File: src/rtl/serial_add_seq.sv
// serial_add_seq
//   Bit-serial add sequencer wrapped around one external single-bit full-adder
//   cell. It loads two WIDTH-bit operands and feeds one bit pair plus the
//   registered carry to the cell each clock, LSB first. It collects the cell's
//   sum and carry-out and builds the WIDTH-bit result. One addition takes
//   WIDTH cycles in RUN, then one cycle in DONE.
//
// Optional build macro: SERIAL_SUB_EN
//   Adds the `sub` input. When sub=1 the block computes op_a - op_b. It does
//   this by inverting the B bit and forcing the initial carry to 1, so
//   cout=1 means "no borrow".
//
// Ports
//   clk      in   system clock, rising edge
//   rst_n    in   asynchronous active-low reset
//   start    in   begin an operation (sampled only in IDLE)
//   op_a     in   [WIDTH] operand A, captured on the accepted start edge
//   op_b     in   [WIDTH] operand B, captured on the accepted start edge
//   cin      in   initial carry, captured on the accepted start edge
//   sub      in   (SERIAL_SUB_EN only) subtract select, captured with operands
//   busy     out  high while bits are being processed
//   done     out  one-cycle pulse; result/cout valid
//   result   out  [WIDTH] sum, held until the next accepted start
//   cout     out  final carry-out, held until the next accepted start
//   fa_a     out  bit to full-adder input a
//   fa_b     out  bit to full-adder input b
//   fa_c     out  carry to full-adder input c
//   fa_sum   in   sum returned by the full adder
//   fa_cout  in   carry-out returned by the full adder
module serial_add_seq #(
  parameter int WIDTH = 8
) (
  input  logic             clk,
  input  logic             rst_n,
  input  logic             start,
  input  logic [WIDTH-1:0] op_a,
  input  logic [WIDTH-1:0] op_b,
  input  logic             cin,
`ifdef SERIAL_SUB_EN
  input  logic             sub,
`endif
  output logic             busy,
  output logic             done,
  output logic [WIDTH-1:0] result,
  output logic             cout,
  output logic             fa_a,
  output logic             fa_b,
  output logic             fa_c,
  input  logic             fa_sum,
  input  logic             fa_cout
);

  localparam int CNT_W = $clog2(WIDTH);
  localparam logic [CNT_W-1:0] LAST = CNT_W'(WIDTH - 1);

  typedef enum logic [1:0] {
    IDLE = 2'd0,
    RUN  = 2'd1,
    DONE = 2'd2
  } state_t;

  state_t           state_q;
  state_t           state_d;
  logic [WIDTH-1:0] a_sh;
  logic [WIDTH-1:0] b_sh;
  logic             carry_q;
  logic [CNT_W-1:0] cnt;
  logic             accept;
  logic             last_bit;
  logic             b_inv;
  logic             carry_init;

`ifdef SERIAL_SUB_EN
  logic sub_q;

  always_ff @(posedge clk or negedge rst_n) begin
    if (!rst_n) begin
      sub_q <= 1'b0;
    end else if (accept) begin
      sub_q <= sub;
    end
  end

  // Subtraction is A + ~B + 1: invert the B stream and seed the carry with 1.
  assign b_inv      = sub_q;
  assign carry_init = sub ? 1'b1 : cin;
`else
  assign b_inv      = 1'b0;
  assign carry_init = cin;
`endif

  assign accept   = (state_q == IDLE) && start;
  assign last_bit = (cnt == LAST);

  // State register
  always_ff @(posedge clk or negedge rst_n) begin
    if (!rst_n) begin
      state_q <= IDLE;
    end else begin
      state_q <= state_d;
    end
  end

  // Next-state logic
  always_comb begin
    state_d = state_q;
    case (state_q)
      IDLE:    if (start) state_d = RUN;
      RUN:     if (last_bit) state_d = DONE;
      DONE:    state_d = IDLE;
      default: state_d = IDLE;
    endcase
  end

  // Operand shifters, carry, bit counter and result assembly
  always_ff @(posedge clk or negedge rst_n) begin
    if (!rst_n) begin
      a_sh    <= '0;
      b_sh    <= '0;
      carry_q <= 1'b0;
      cnt     <= '0;
      result  <= '0;
      cout    <= 1'b0;
    end else if (accept) begin
      a_sh    <= op_a;
      b_sh    <= op_b;
      carry_q <= carry_init;
      cnt     <= '0;
      result  <= '0;
      cout    <= 1'b0;
    end else if (state_q == RUN) begin
      a_sh    <= a_sh >> 1;
      b_sh    <= b_sh >> 1;
      // The sum arrives LSB first, so it enters at the MSB. After WIDTH
      // shifts, bit 0 has reached position 0.
      result  <= {fa_sum, result[WIDTH-1:1]};
      carry_q <= fa_cout;
      if (last_bit) begin
        cout <= fa_cout;
      end else begin
        cnt <= cnt + 1'b1;
      end
    end
  end

  // The full-adder drive comes from registers only. This keeps start and the
  // operand inputs out of the combinational loop through the cell.
  always_comb begin
    busy = (state_q == RUN);
    done = (state_q == DONE);
    fa_a = 1'b0;
    fa_b = 1'b0;
    fa_c = 1'b0;
    if (state_q == RUN) begin
      fa_a = a_sh[0];
      fa_b = b_sh[0] ^ b_inv;
      fa_c = carry_q;
    end
  end

endmodule
File: config.mk
export PLATFORM = asap7
export DESIGN_NAME = serial_add_seq
export DESIGN_NICKNAME = d
export VERILOG_FILES = /design/src/rtl/serial_add_seq.sv
export SDC_FILE = /design/constraint.sdc
export NUM_CORES = 1
export LEC_CHECK = 0
export ABC_AREA = 1
export BUFFER_PORTS_ARGS = -buffer_cell BUFx3_ASAP7_75t_R
export CAP_MARGIN = 40
export CORE_UTILIZATION = 43
export CORNER = TC
export CTS_CLUSTER_SIZE = 12
export DETAILED_ROUTE_END_ITERATION = 8
export PLACE_DENSITY_LB_ADDON = 0.08
export SYNTH_ARGS = -nofsm -noshare
export SYNTH_HDL_FRONTEND = slang
export SYNTH_SLANG_ARGS = --single-unit
File: constraint.sdc
# times in ps, capacitances in fF
create_clock -name clk -period 650 [get_ports clk]
set_input_delay 97.5 -clock clk [delete_from_list [all_inputs] [get_ports clk]]
set_output_delay 97.5 -clock clk [all_outputs]
set_load 2 [all_outputs]
* After elaboration in Yosys (flattened, before gate mapping)
Cells that the tools add are included.
Storage, ports and cells: register bits 31, bits of input ports 22, output and inout port bits 14, word-level logic and storage cells 41
Cells by class: add/subtract/negate cells 1, equal/unequal tests 6, muxes and demuxes 20, reductions and logical operators 7
Operator list (count):
- 8-bit two-way mux | 6
- 3-bit two-way mux | 3
- 1-bit two-way mux | 8
- 2-bit AND reduction | 3
- 2-bit two-way mux | 2
- 2-bit != test (second input constant) | 2
- 2-bit case mux with 2 select lines | 1
- 2-bit nonzero test | 2
- 3-bit by 1-bit adder with 3-bit output (second input constant) | 1
- 3-bit == test (second input constant) | 1
- 2-bit by 1-bit == test with 1-bit output (second input constant) | 1
- 2-bit == test (second input constant) | 1
- 2-bit zero test | 1
- 2-bit by 1-bit != test with 1-bit output (second input constant) | 1
- 1-bit logical AND | 1

* Depth between registers and ports, before layout
Gate-level depths: netlist (run 1).
word-level depth 4, depth in mapped cells 6, gate-level depth less buffers 5

* Worst setup path after synthesis (run 1)
No wires, ideal clock.
path type reg2out, from reg state_q[1], to out fa_a, data arrival time 151.8 ps, required time 552.5 ps, setup slack 400.7 ps, cell stages (with the launch flop) 6, path buffers 1, path through DFFASRHQNx1 -> BUFx6f -> INVx2 -> NOR2x2 -> INVx2 -> NOR2x1
On the way: word-level cells in the longest chain between the ends 2
Ends and longest elaborated chain:
- start: declaration | line 62 | state_t state_q;
- start signal: assignment | line 100 | state_q <= state_d;
- 2-bit by 1-bit == test with 1-bit output | line 154 | if (state_q == RUN) begin
- 1-bit two-way mux | line 154
- end: declaration | line 46 | output logic fa_a,
Every way passes these cells.

* Worst setup path in the final report (run 1)
from reg state_q[1], to out fa_b
On the way: word-level cells in the longest chain between the ends 2
Ends and longest elaborated chain:
- 2-bit by 1-bit == test with 1-bit output | line 154
- 1-bit two-way mux | line 154
- end: declaration | line 47 | output logic fa_b,
Every way passes these cells.

==> metrics, run 1 <==
post-synthesis sequential area ratio=0.478; Slew @ Worst Pin=225 ps; data arrival time of the critical path=290 ps; P&R area growth vs syn=23.4%; Post-CTS Resized=0; share of cells above drive strength 1=0.281; Netlist cell types=22; fmax=2580 MHz; clk sinks=31; GPL Wtd Cong=0.523; row count=27; via count=1507; Finished Layout Cells=285; Mapped Area=24.6 µm²; outcome=finished, final reports clean; total CTS buffers=5; CP endpoint kind=output port; yosys warns=1; largest net degree at the start of global routing=32; CTS tree=built; fillers=294; PnR worst setup slack=262 ps; HP Class=primary input to asynchronous set/reset pin; CTS max path bufs=2; CTS Root Cell=BUFx2; DRT Pass-1 Iters=3; worst endpoint required time=553 ps; setup TNS=0 ps; RSZ-0062 raised after global routing=false; Die ar.=91.5 µm²; final WL=409 µm; DP HPWL=289 µm; register bit total from synthesis=31; Worst-Skew Late Latency=50 ps; fin crit share=0.597; port bufs=35; placed insts=277; Final setup viols=0; Mapped Cells=165; H-Tree Depth=2; Max transition margin=0.296; # hold bufs at CTS=0; flop2flop setup slack=328 ps; Worst Setup Path Type=register to output port; Tmin final=388 ps; first-pass GRT wire length=681 µm; Design Power=0.287 mW; GRT Overall Usage=0.0606; max cap viols=0; commonest non-fill, non-tap cell in the layout=NAND2x1; Die Ht=9.56 µm; clock slew at reported path FFs=28 ps; worst-path fanout max=26; Setup Fix Bufs, Post-CTS=0; starting DRC count in detailed routing=42; VDD IR-drop max=1.41 mV; startpoint class of the critical path=register; Fin. Hold Viols=0; DR WL/cell=1.44 µm; aggregate global routing overflow=0; Power per Cell Area=9450 mW/mm²; Die Width=9.56 µm; core area=54.7 µm²; post-route DRC violation count=0; nets@finish=252; Syn Area/Cell=0.149 µm²; max-slew violation count=0; Initial Util=0.449; most frequent cells in the layout=NAND2x1, BUFx3, DFFASRHQNx1, TIEHIx1, INVx1; Pleak=19.2 nW; Vias/cell=5.29; Layout Skew=3.87 ps; ant diodes=0; Final ANT Viol Nets=0; Setup WS pre-CTS=307 ps; Ports=36; number of global-route vias before repair=1542
## through the flow
step / utilization / area, µm² / hold WS, ps
after detailed placement: 0.542 / 29.6 / 58.5
after global routing: 0.555 / 30.4 / 52.3
after floorplan: - / 25.9 / 54.7
final: 0.555 / 30.4 / 50.9
after CTS: 0.555 / 30.4 / 53.4
after global placement: 0.542 / 29.6 / 56.1
## routing by layer
| metal | vias to the layer above | track usage | wire length (µm) |
|---|---|---|---|
| M2 | 828 | 0.134 | 173 |
| M3 | 57 | 0.110 | 186 |
| M7 | - | 0 | 0 |
| M6 | 0 | 0 | 0 |
| M5 | 0 | 0.0250 | 15 |
| M1 | 602 | - | - |
| M4 | 20 | 0.0303 | 33 |
## power by group
part / total [mW] / switching (mW) / internal (mW)
sequential: 0.101 / 0.0142 / 0.0870
combinational: 0.150 / 0.0893 / 0.0608
clock: 0.0356 / 0.0184 / 0.0172
## synthesized netlist by cell type, drive strengths merged
cell type   n  area [µm²]
TIEHI       1      0.0437
AND3        2       0.175
OAI21       4       0.467
OA21        1       0.102
NAND2      44        3.97
AOI22       2       0.292
XOR2        1       0.160
OR2         3       0.262
NOR2        8       0.758
DFFASRHQN  31        11.8
BUF         7       0.904
NAND3      14        2.25
AOI21       2       0.233
INV        32        1.44
NOR3        1       0.160
AO21        1      0.0875
AND2        1      0.0875
AO22       10        1.46
## kinds of logic after synthesis
logic type,after synthesis,synth area share
simple gates,73,0.311
buf+inv,39,0.0954
flops,31,0.478
compound gates,20,0.107
xor+xnor,1,0.00652
other cells,1,0.00178
## cell type report
type                       instances  area [µm²]  area share
timing repair buffer              35        3.06       0.101
inverter                          32        1.44      0.0476
multi-input combinational         94        10.5       0.344
sequential                        31        11.8       0.387
tap                               54        1.57      0.0519
tie                               31        1.36      0.0447
clock buffer                       8       0.714      0.0235
## worst max-delay path, cell delays in order, from the launching register on
cell         delay (ps)
DFFASRHQNx1          88
INVx2                19
NOR2x2               60
INVx2                32
NOR2x1               16
BUFx3                21
## flip-flops by register name, indices dropped and copies added, names as in the netlist
| name | cells |
|---|---|
| result | 8 |
| a_sh | 8 |
| cnt | 3 |
| carry_q | 1 |
| cout | 1 |
| state_q | 2 |
| b_sh | 8 |
## path summary, 6_finish.rpt
kind | startpoint | endpoint | cells past startpoint
worst max-delay path | state_q[1] | fa_b | 5
worst min-delay path | rst_n | a_sh[5] | 1
worst max register to register | state_q[0] | a_sh[0] | 5
worst min register to register | cout | cout | 1
max in group asynchronous | rst_n | cnt[2] | 1
min in group clk | cout | cout | 1
(Power assumes the default switching activity.)
==> run 2: changes to the inputs <==
==> constraint.sdc (replaced) <==
# times in ps, capacitances in fF
create_clock -name clk -period 365 [get_ports clk]
set_input_delay 54.75 -clock clk [delete_from_list [all_inputs] [get_ports clk]]
set_output_delay 54.75 -clock clk [all_outputs]
set_load 2 [all_outputs]
==> run 2 against run 1 <==
- wire length grew 2.4%
- sequential power grew 78%
- combinational power is 83% higher
- largest cell class unchanged
- largest power group unchanged
- highest routed layer unchanged
==> metrics, run 2 (synthesized netlist as in run 1, its figures left out) <==
outcome=finished, final reports clean; max-slew violation count=0 (unchanged); final hold slack=12.4 ps (-38.5 ps); fillers=297 (+1.0%); Die Ht=9.56 µm (unchanged); DP HPWL=313 µm (+8.2%); max cap viols=0 (unchanged); port bufs=35 (unchanged); largest net degree at the start of global routing=32 (unchanged); CP endpoint kind=output port; logic gate share of total power=0.525 (+0.002); Clk pwr share=0.129 (+0.005); Worst Path Buf+Inv=3 (unchanged); Setup WS pre-CTS=97.8 ps (-209 ps); VDD IR-drop max=2.99 mV (+110%); Design Power=0.521 mW (+82%); Pleak=19.8 nW (+3.2%); Post-CTS Resized=0 (unchanged); CTS max path bufs=2 (unchanged); clk sinks=31 (unchanged); Power per Cell Area=17000 mW/mm² (+79%); total CTS buffers=5 (unchanged); crit-path max cell delay=90 ps (+2 ps); final WL=419 µm (+2.4%); Max transition margin=0.621 (+0.326); RR Endpoint=b_sh[0]; GRT Overall Usage=0.0631 (+0.00253); core area=54.7 µm² (unchanged); Layout Skew=4.27 ps (+0.399 ps); Top delay family on crit path=flip-flops; Final ANT Viol Nets=0 (unchanged); Setup Fix Bufs, Post-CTS=0 (unchanged); Worst path most repeated cell=INVx2; Fin. Hold Viols=0 (unchanged); commonest non-fill, non-tap cell in the layout=NAND2x1; design area=30.7 µm² (+1.3%); setup TNS=0 ps (unchanged); Flop pwr share=0.346 (-0.007); CTS tree=built; starting DRC count in detailed routing=6 (-86%); clock slew at reported path FFs=29 ps (about the same); aggregate global routing overflow=0 (unchanged); Final setup viols=0 (unchanged); sw frac=0.420 (-0.00500); Worst-Skew Late Latency=50 ps (about the same); Setup crit start=state_q[1]; Initial Util=0.449 (unchanged); data arrival time of the critical path=272 ps (-18 ps); PnR worst setup slack=38.3 ps (-224 ps); nets@finish=255 (+1.2%); CTS Root Cell=BUFx2; flop2flop setup slack=97 ps (-230 ps); slowest cell on the critical path=DFFASRHQNx1; # hold bufs at CTS=0 (unchanged); most frequent cells in the layout=NAND2x1, BUFx3, DFFASRHQNx1, TIEHIx1, INVx1; fin crit share=0.895; H-Tree Depth=2 (unchanged); worst-path fanout max=19 (-27%); HP Class=primary input to asynchronous set/reset pin; CP Cell Sequence=INVx2 -> NOR2x2 -> INVx2 -> NOR2x1 -> BUFx3; RR Startpoint=state_q[0]; share of cells above drive strength 1=0.291 (+0.00921); worst endpoint required time=310 ps (-242 ps); Ports=36 (unchanged); first-pass GRT wire length=707 µm (+3.8%); Internal Power=0.303 mW (+83%); Die ar.=91.5 µm² (unchanged); r2r worst-path depth=5 (unchanged); GPL Wtd Cong=0.544 (+4.0%); via count=1540 (+2.2%); RSZ-0062 raised after global routing=false; DRT Pass-1 Iters=3 (unchanged); switching power=0.219 mW (+80%); largest registers=a_sh: 8 flops, b_sh: 8 flops, result: 8 flops; Worst Setup Path Type=register to output port; post-route DRC violation count=0 (unchanged); Slew @ Worst Pin=121 ps (-104 ps); Die Width=9.56 µm (unchanged); number of global-route vias before repair=1582 (+2.6%); startpoint class of the critical path=register; Vias/cell=5.35 (+1.1%); P&R area growth vs syn=25.0%; fmax=3060 MHz; ant diodes=0 (unchanged); DR WL/cell=1.45 µm (+1.4%); Tmin final=327 ps; row count=27 (unchanged); DP Area=30.0 µm² (+1.1%)
## run 2: cell types whose count changed in the layout (fill, tap and decap cells not counted)
cell    delta
BUFx10     -1
BUFx8      +2
BUFx2      -1
BUFx6f     +1
BUFx3      +2
## run 2: final cells by class
class	count	area [µm²]	area share
Sequential cell	31	11.8	0.382
Multi-Input combinational cell	94	10.5	0.340
Timing Repair Buffer	38	3.38	0.110
Tap cell	54	1.57	0.0512
Clock buffer	8	0.787	0.0256
Tie cell	31	1.36	0.0441
Inverter	32	1.44	0.0469
## run 2: worst max path at each step
stage	slack, ps	depth (start not counted)	end
4_1_cts	37	5	fa_b
3_5_place_dp	98	5	fa_b
2_1_floorplan	147	5	carry_q
5_1_grt	24	5	fa_b
3_3_place_gp	100	5	fa_b
6_report	38	5	fa_b
## run 2: through the flow
step                 util  instances
floorplan               -        195
global placement    0.548        280
detailed placement  0.548        280
CTS                 0.562        288
global route        0.562        288
finish              0.562        288
## run 2: routing by layer
metal / track usage / wire, µm / up-vias
M6: 0 / 0 / 0
M4: 0.0340 / 42 / 19
M3: 0.118 / 201 / 66
M7: 0 / 0 / -
M2: 0.131 / 156 / 847
M5: 0.0274 / 17 / 0
M1: - / - / 608
## run 2: power by group through the flow
stage               combinational [mW]  sequential [mW]  clock [mW]
floorplan                        0.231            0.179           0
global placement                 0.273            0.183           0
detailed placement               0.275            0.184           0
CTS                              0.277            0.181      0.0691
global route                     0.289            0.183      0.0723
finish                           0.274            0.180      0.0674
==> run 3: changes to the inputs <==
--- a/config.mk
+++ b/config.mk
@@ -7,7 +7,6 @@
 export LEC_CHECK = 0
 export ABC_AREA = 1
 export BUFFER_PORTS_ARGS = -buffer_cell BUFx3_ASAP7_75t_R
-export CAP_MARGIN = 40
 export CORE_UTILIZATION = 43
 export CORNER = TC
 export CTS_CLUSTER_SIZE = 12
==> constraint.sdc (replaced) <==
# times in ps, capacitances in fF
create_clock -name clk -period 365 [get_ports clk]
set_input_delay 91.25 -clock clk [delete_from_list [all_inputs] [get_ports clk]]
set_output_delay 91.25 -clock clk [all_outputs]
set_load 2 [all_outputs]
==> run 3 against run 2 <==
- clock skew decreased by 0.45 ps
- non-clock buffer count unchanged
- die area unchanged
- first-iteration DRC count increased to 3.7 times the previous value
- setup slack improved by 2.7 ps
- largest power group unchanged
- flip-flop and latch count unchanged
- critical endpoint unchanged
- combinational power about the same
- core utilization increased by 0.053 points
- total power increased by 0.74%
==> metrics, run 3 (synthesized netlist as in run 1, its figures left out) <==
CTS tree=built; most frequent cells in the layout=NAND2x1, BUFx3, DFFASRHQNx1, TIEHIx1, INVx1; startpoint class of the critical path=register; clock slew at reported path FFs=30 ps (about the same); VDD IR-drop max=3.60 mV (+20%); Worst Setup Path Type=register to output port; r2r worst-path depth=6 (+1); Final ANT Viol Nets=0 (unchanged); Vias/cell=5.43 (+1.5%); number of global-route vias before repair=1584 (+0.13%); aggregate global routing overflow=0 (unchanged); P&R area growth vs syn=25.1% (about the same); Setup crit start=state_q[1]; slowest cell on the critical path=DFFASRHQNx1; DR WL/cell=1.48 µm (+1.7%); fin crit share=0.888 (-0.00748); GPL Wtd Cong=0.546 (+0.40%); max-slew violation count=0 (unchanged); DRT Pass-1 Iters=2 (-1); post-route DRC violation count=0 (unchanged); Layout Skew=3.82 ps (-0.451 ps); worst-path fanout max=6 (-13); Final setup viols=0 (unchanged); DP HPWL=311 µm (-0.61%); total CTS buffers=5 (unchanged); row count=27 (unchanged); first-pass GRT wire length=706 µm (-0.14%); largest net degree at the start of global routing=32 (unchanged); H-Tree Depth=2 (unchanged); port bufs=35 (unchanged); Pleak=19.8 nW (+0.39%); Setup Fix Bufs, Post-CTS=0 (unchanged); HP Class=primary input to asynchronous set/reset pin; max cap viols=0 (unchanged); RSZ-0062 raised after global routing=false; clk sinks=31 (unchanged); Die ar.=91.5 µm² (unchanged); share of cells above drive strength 1=0.291 (unchanged); largest registers=a_sh: 8 flops, b_sh: 8 flops, result: 8 flops; Initial Util=0.449 (unchanged); fmax=3090 MHz (+0.84%); ant diodes=0 (unchanged); CP endpoint kind=output port; setup TNS=0 ps (unchanged); outcome=finished, final reports clean; Ports=36 (unchanged); Post-CTS Resized=0 (unchanged); CTS max path bufs=2 (unchanged); Die Width=9.56 µm (unchanged); Fin. Hold Viols=0 (unchanged); worst endpoint required time=274 ps (-37 ps); GRT Overall Usage=0.0624 (-0.000702); Worst-Skew Late Latency=50 ps (about the same); # hold bufs at CTS=0 (unchanged); Max transition margin=0.708 (+0.0864); Die Ht=9.56 µm (unchanged); Slew @ Worst Pin=93.5 ps (-27.7 ps); CP Cell Sequence=INVx2 -> NOR2x2 -> INVx2 -> NOR2x1 -> BUFx3; core area=54.7 µm² (unchanged); crit-path max cell delay=90 ps (about the same); data arrival time of the critical path=233 ps (-39 ps); Worst path most repeated cell=INVx2; via count=1563 (+1.5%); Design Power=0.525 mW (+0.74%); starting DRC count in detailed routing=22 (+16); nets@finish=255 (unchanged); commonest non-fill, non-tap cell in the layout=NAND2x1; RR Startpoint=state_q[1]; Power per Cell Area=17100 mW/mm² (+0.65%); Tmin final=324 ps (-2.73 ps); CTS Root Cell=BUFx2; final WL=426 µm (+1.7%)
run 3: changes by cell type in the layout (fill, tap and decap cells not counted):
cell | before | now
BUFx10 | 0 | 1
BUFx8 | 2 | 1
INVx3 | 0 | 1
BUFx2 | 6 | 5
run 3: worst max-delay path, delay by kind of cell, from the launching register on:
family | cells | cell delay, ps
buffers and inverters | 3 | 61
DFF | 1 | 90
and+or+nand+nor | 2 | 30
run 3: final timing paths:
| path | endpoint | slack, ps |
|---|---|---|
| setup / recovery | fa_b | 41 |
| hold / removal | a_sh[4] | 46 |
| setup reg to reg | cout | 104 |
| hold reg to reg | cout | 55 |
| max in group asynchronous | cnt[1] | 292 |
| min in group clk | a_sh[0] | 52 |
run 3: per-stage QoR:
| stage | setup slack (ps) | hold slack [ps] | instances | cell area, µm² | utilization |
|---|---|---|---|---|---|
| final | 41.0 | 45.8 | 288 | 30.8 | 0.562 |
| after global routing | 29.1 | 43.3 | 288 | 30.8 | 0.562 |
| after CTS | 38.3 | 45.7 | 288 | 30.8 | 0.562 |
| after detailed placement | 96.7 | 57.7 | 280 | 30.0 | 0.548 |
| after global placement | 98.0 | 56.7 | 280 | 30.0 | 0.548 |
| after floorplan | 122 | 54.7 | 195 | 25.9 | - |
run 3: per-layer routing:
layer / wire [µm] / track usage / vias to the layer above
M7: 0 / 0 / -
M4: 39 / 0.0308 / 23
M6: 0 / 0 / 0
M3: 198 / 0.116 / 72
M2: 171 / 0.137 / 860
M5: 17 / 0.0235 / 0
M1: - / - / 608
run 3: layout make-up:
type                            count  area, µm²
Timing Repair Buffer               38       3.38
Inverter                           32       1.44
Fill cell                         303       23.9
Sequential cell                    31       11.8
Clock buffer                        7      0.744
Tap cell                           54       1.57
Tie cell                           31       1.36
Clock inverter                      1     0.0729
Multi-Input combinational cell     94       10.5
run 3: report_power, final:
group | switching [mW] | total (mW) | internal (mW)
Sequential | 0.0254 | 0.180 | 0.155
Combinational | 0.162 | 0.274 | 0.112
Clock | 0.0355 | 0.0711 | 0.0356
Total | 0.222 | 0.525 | 0.303
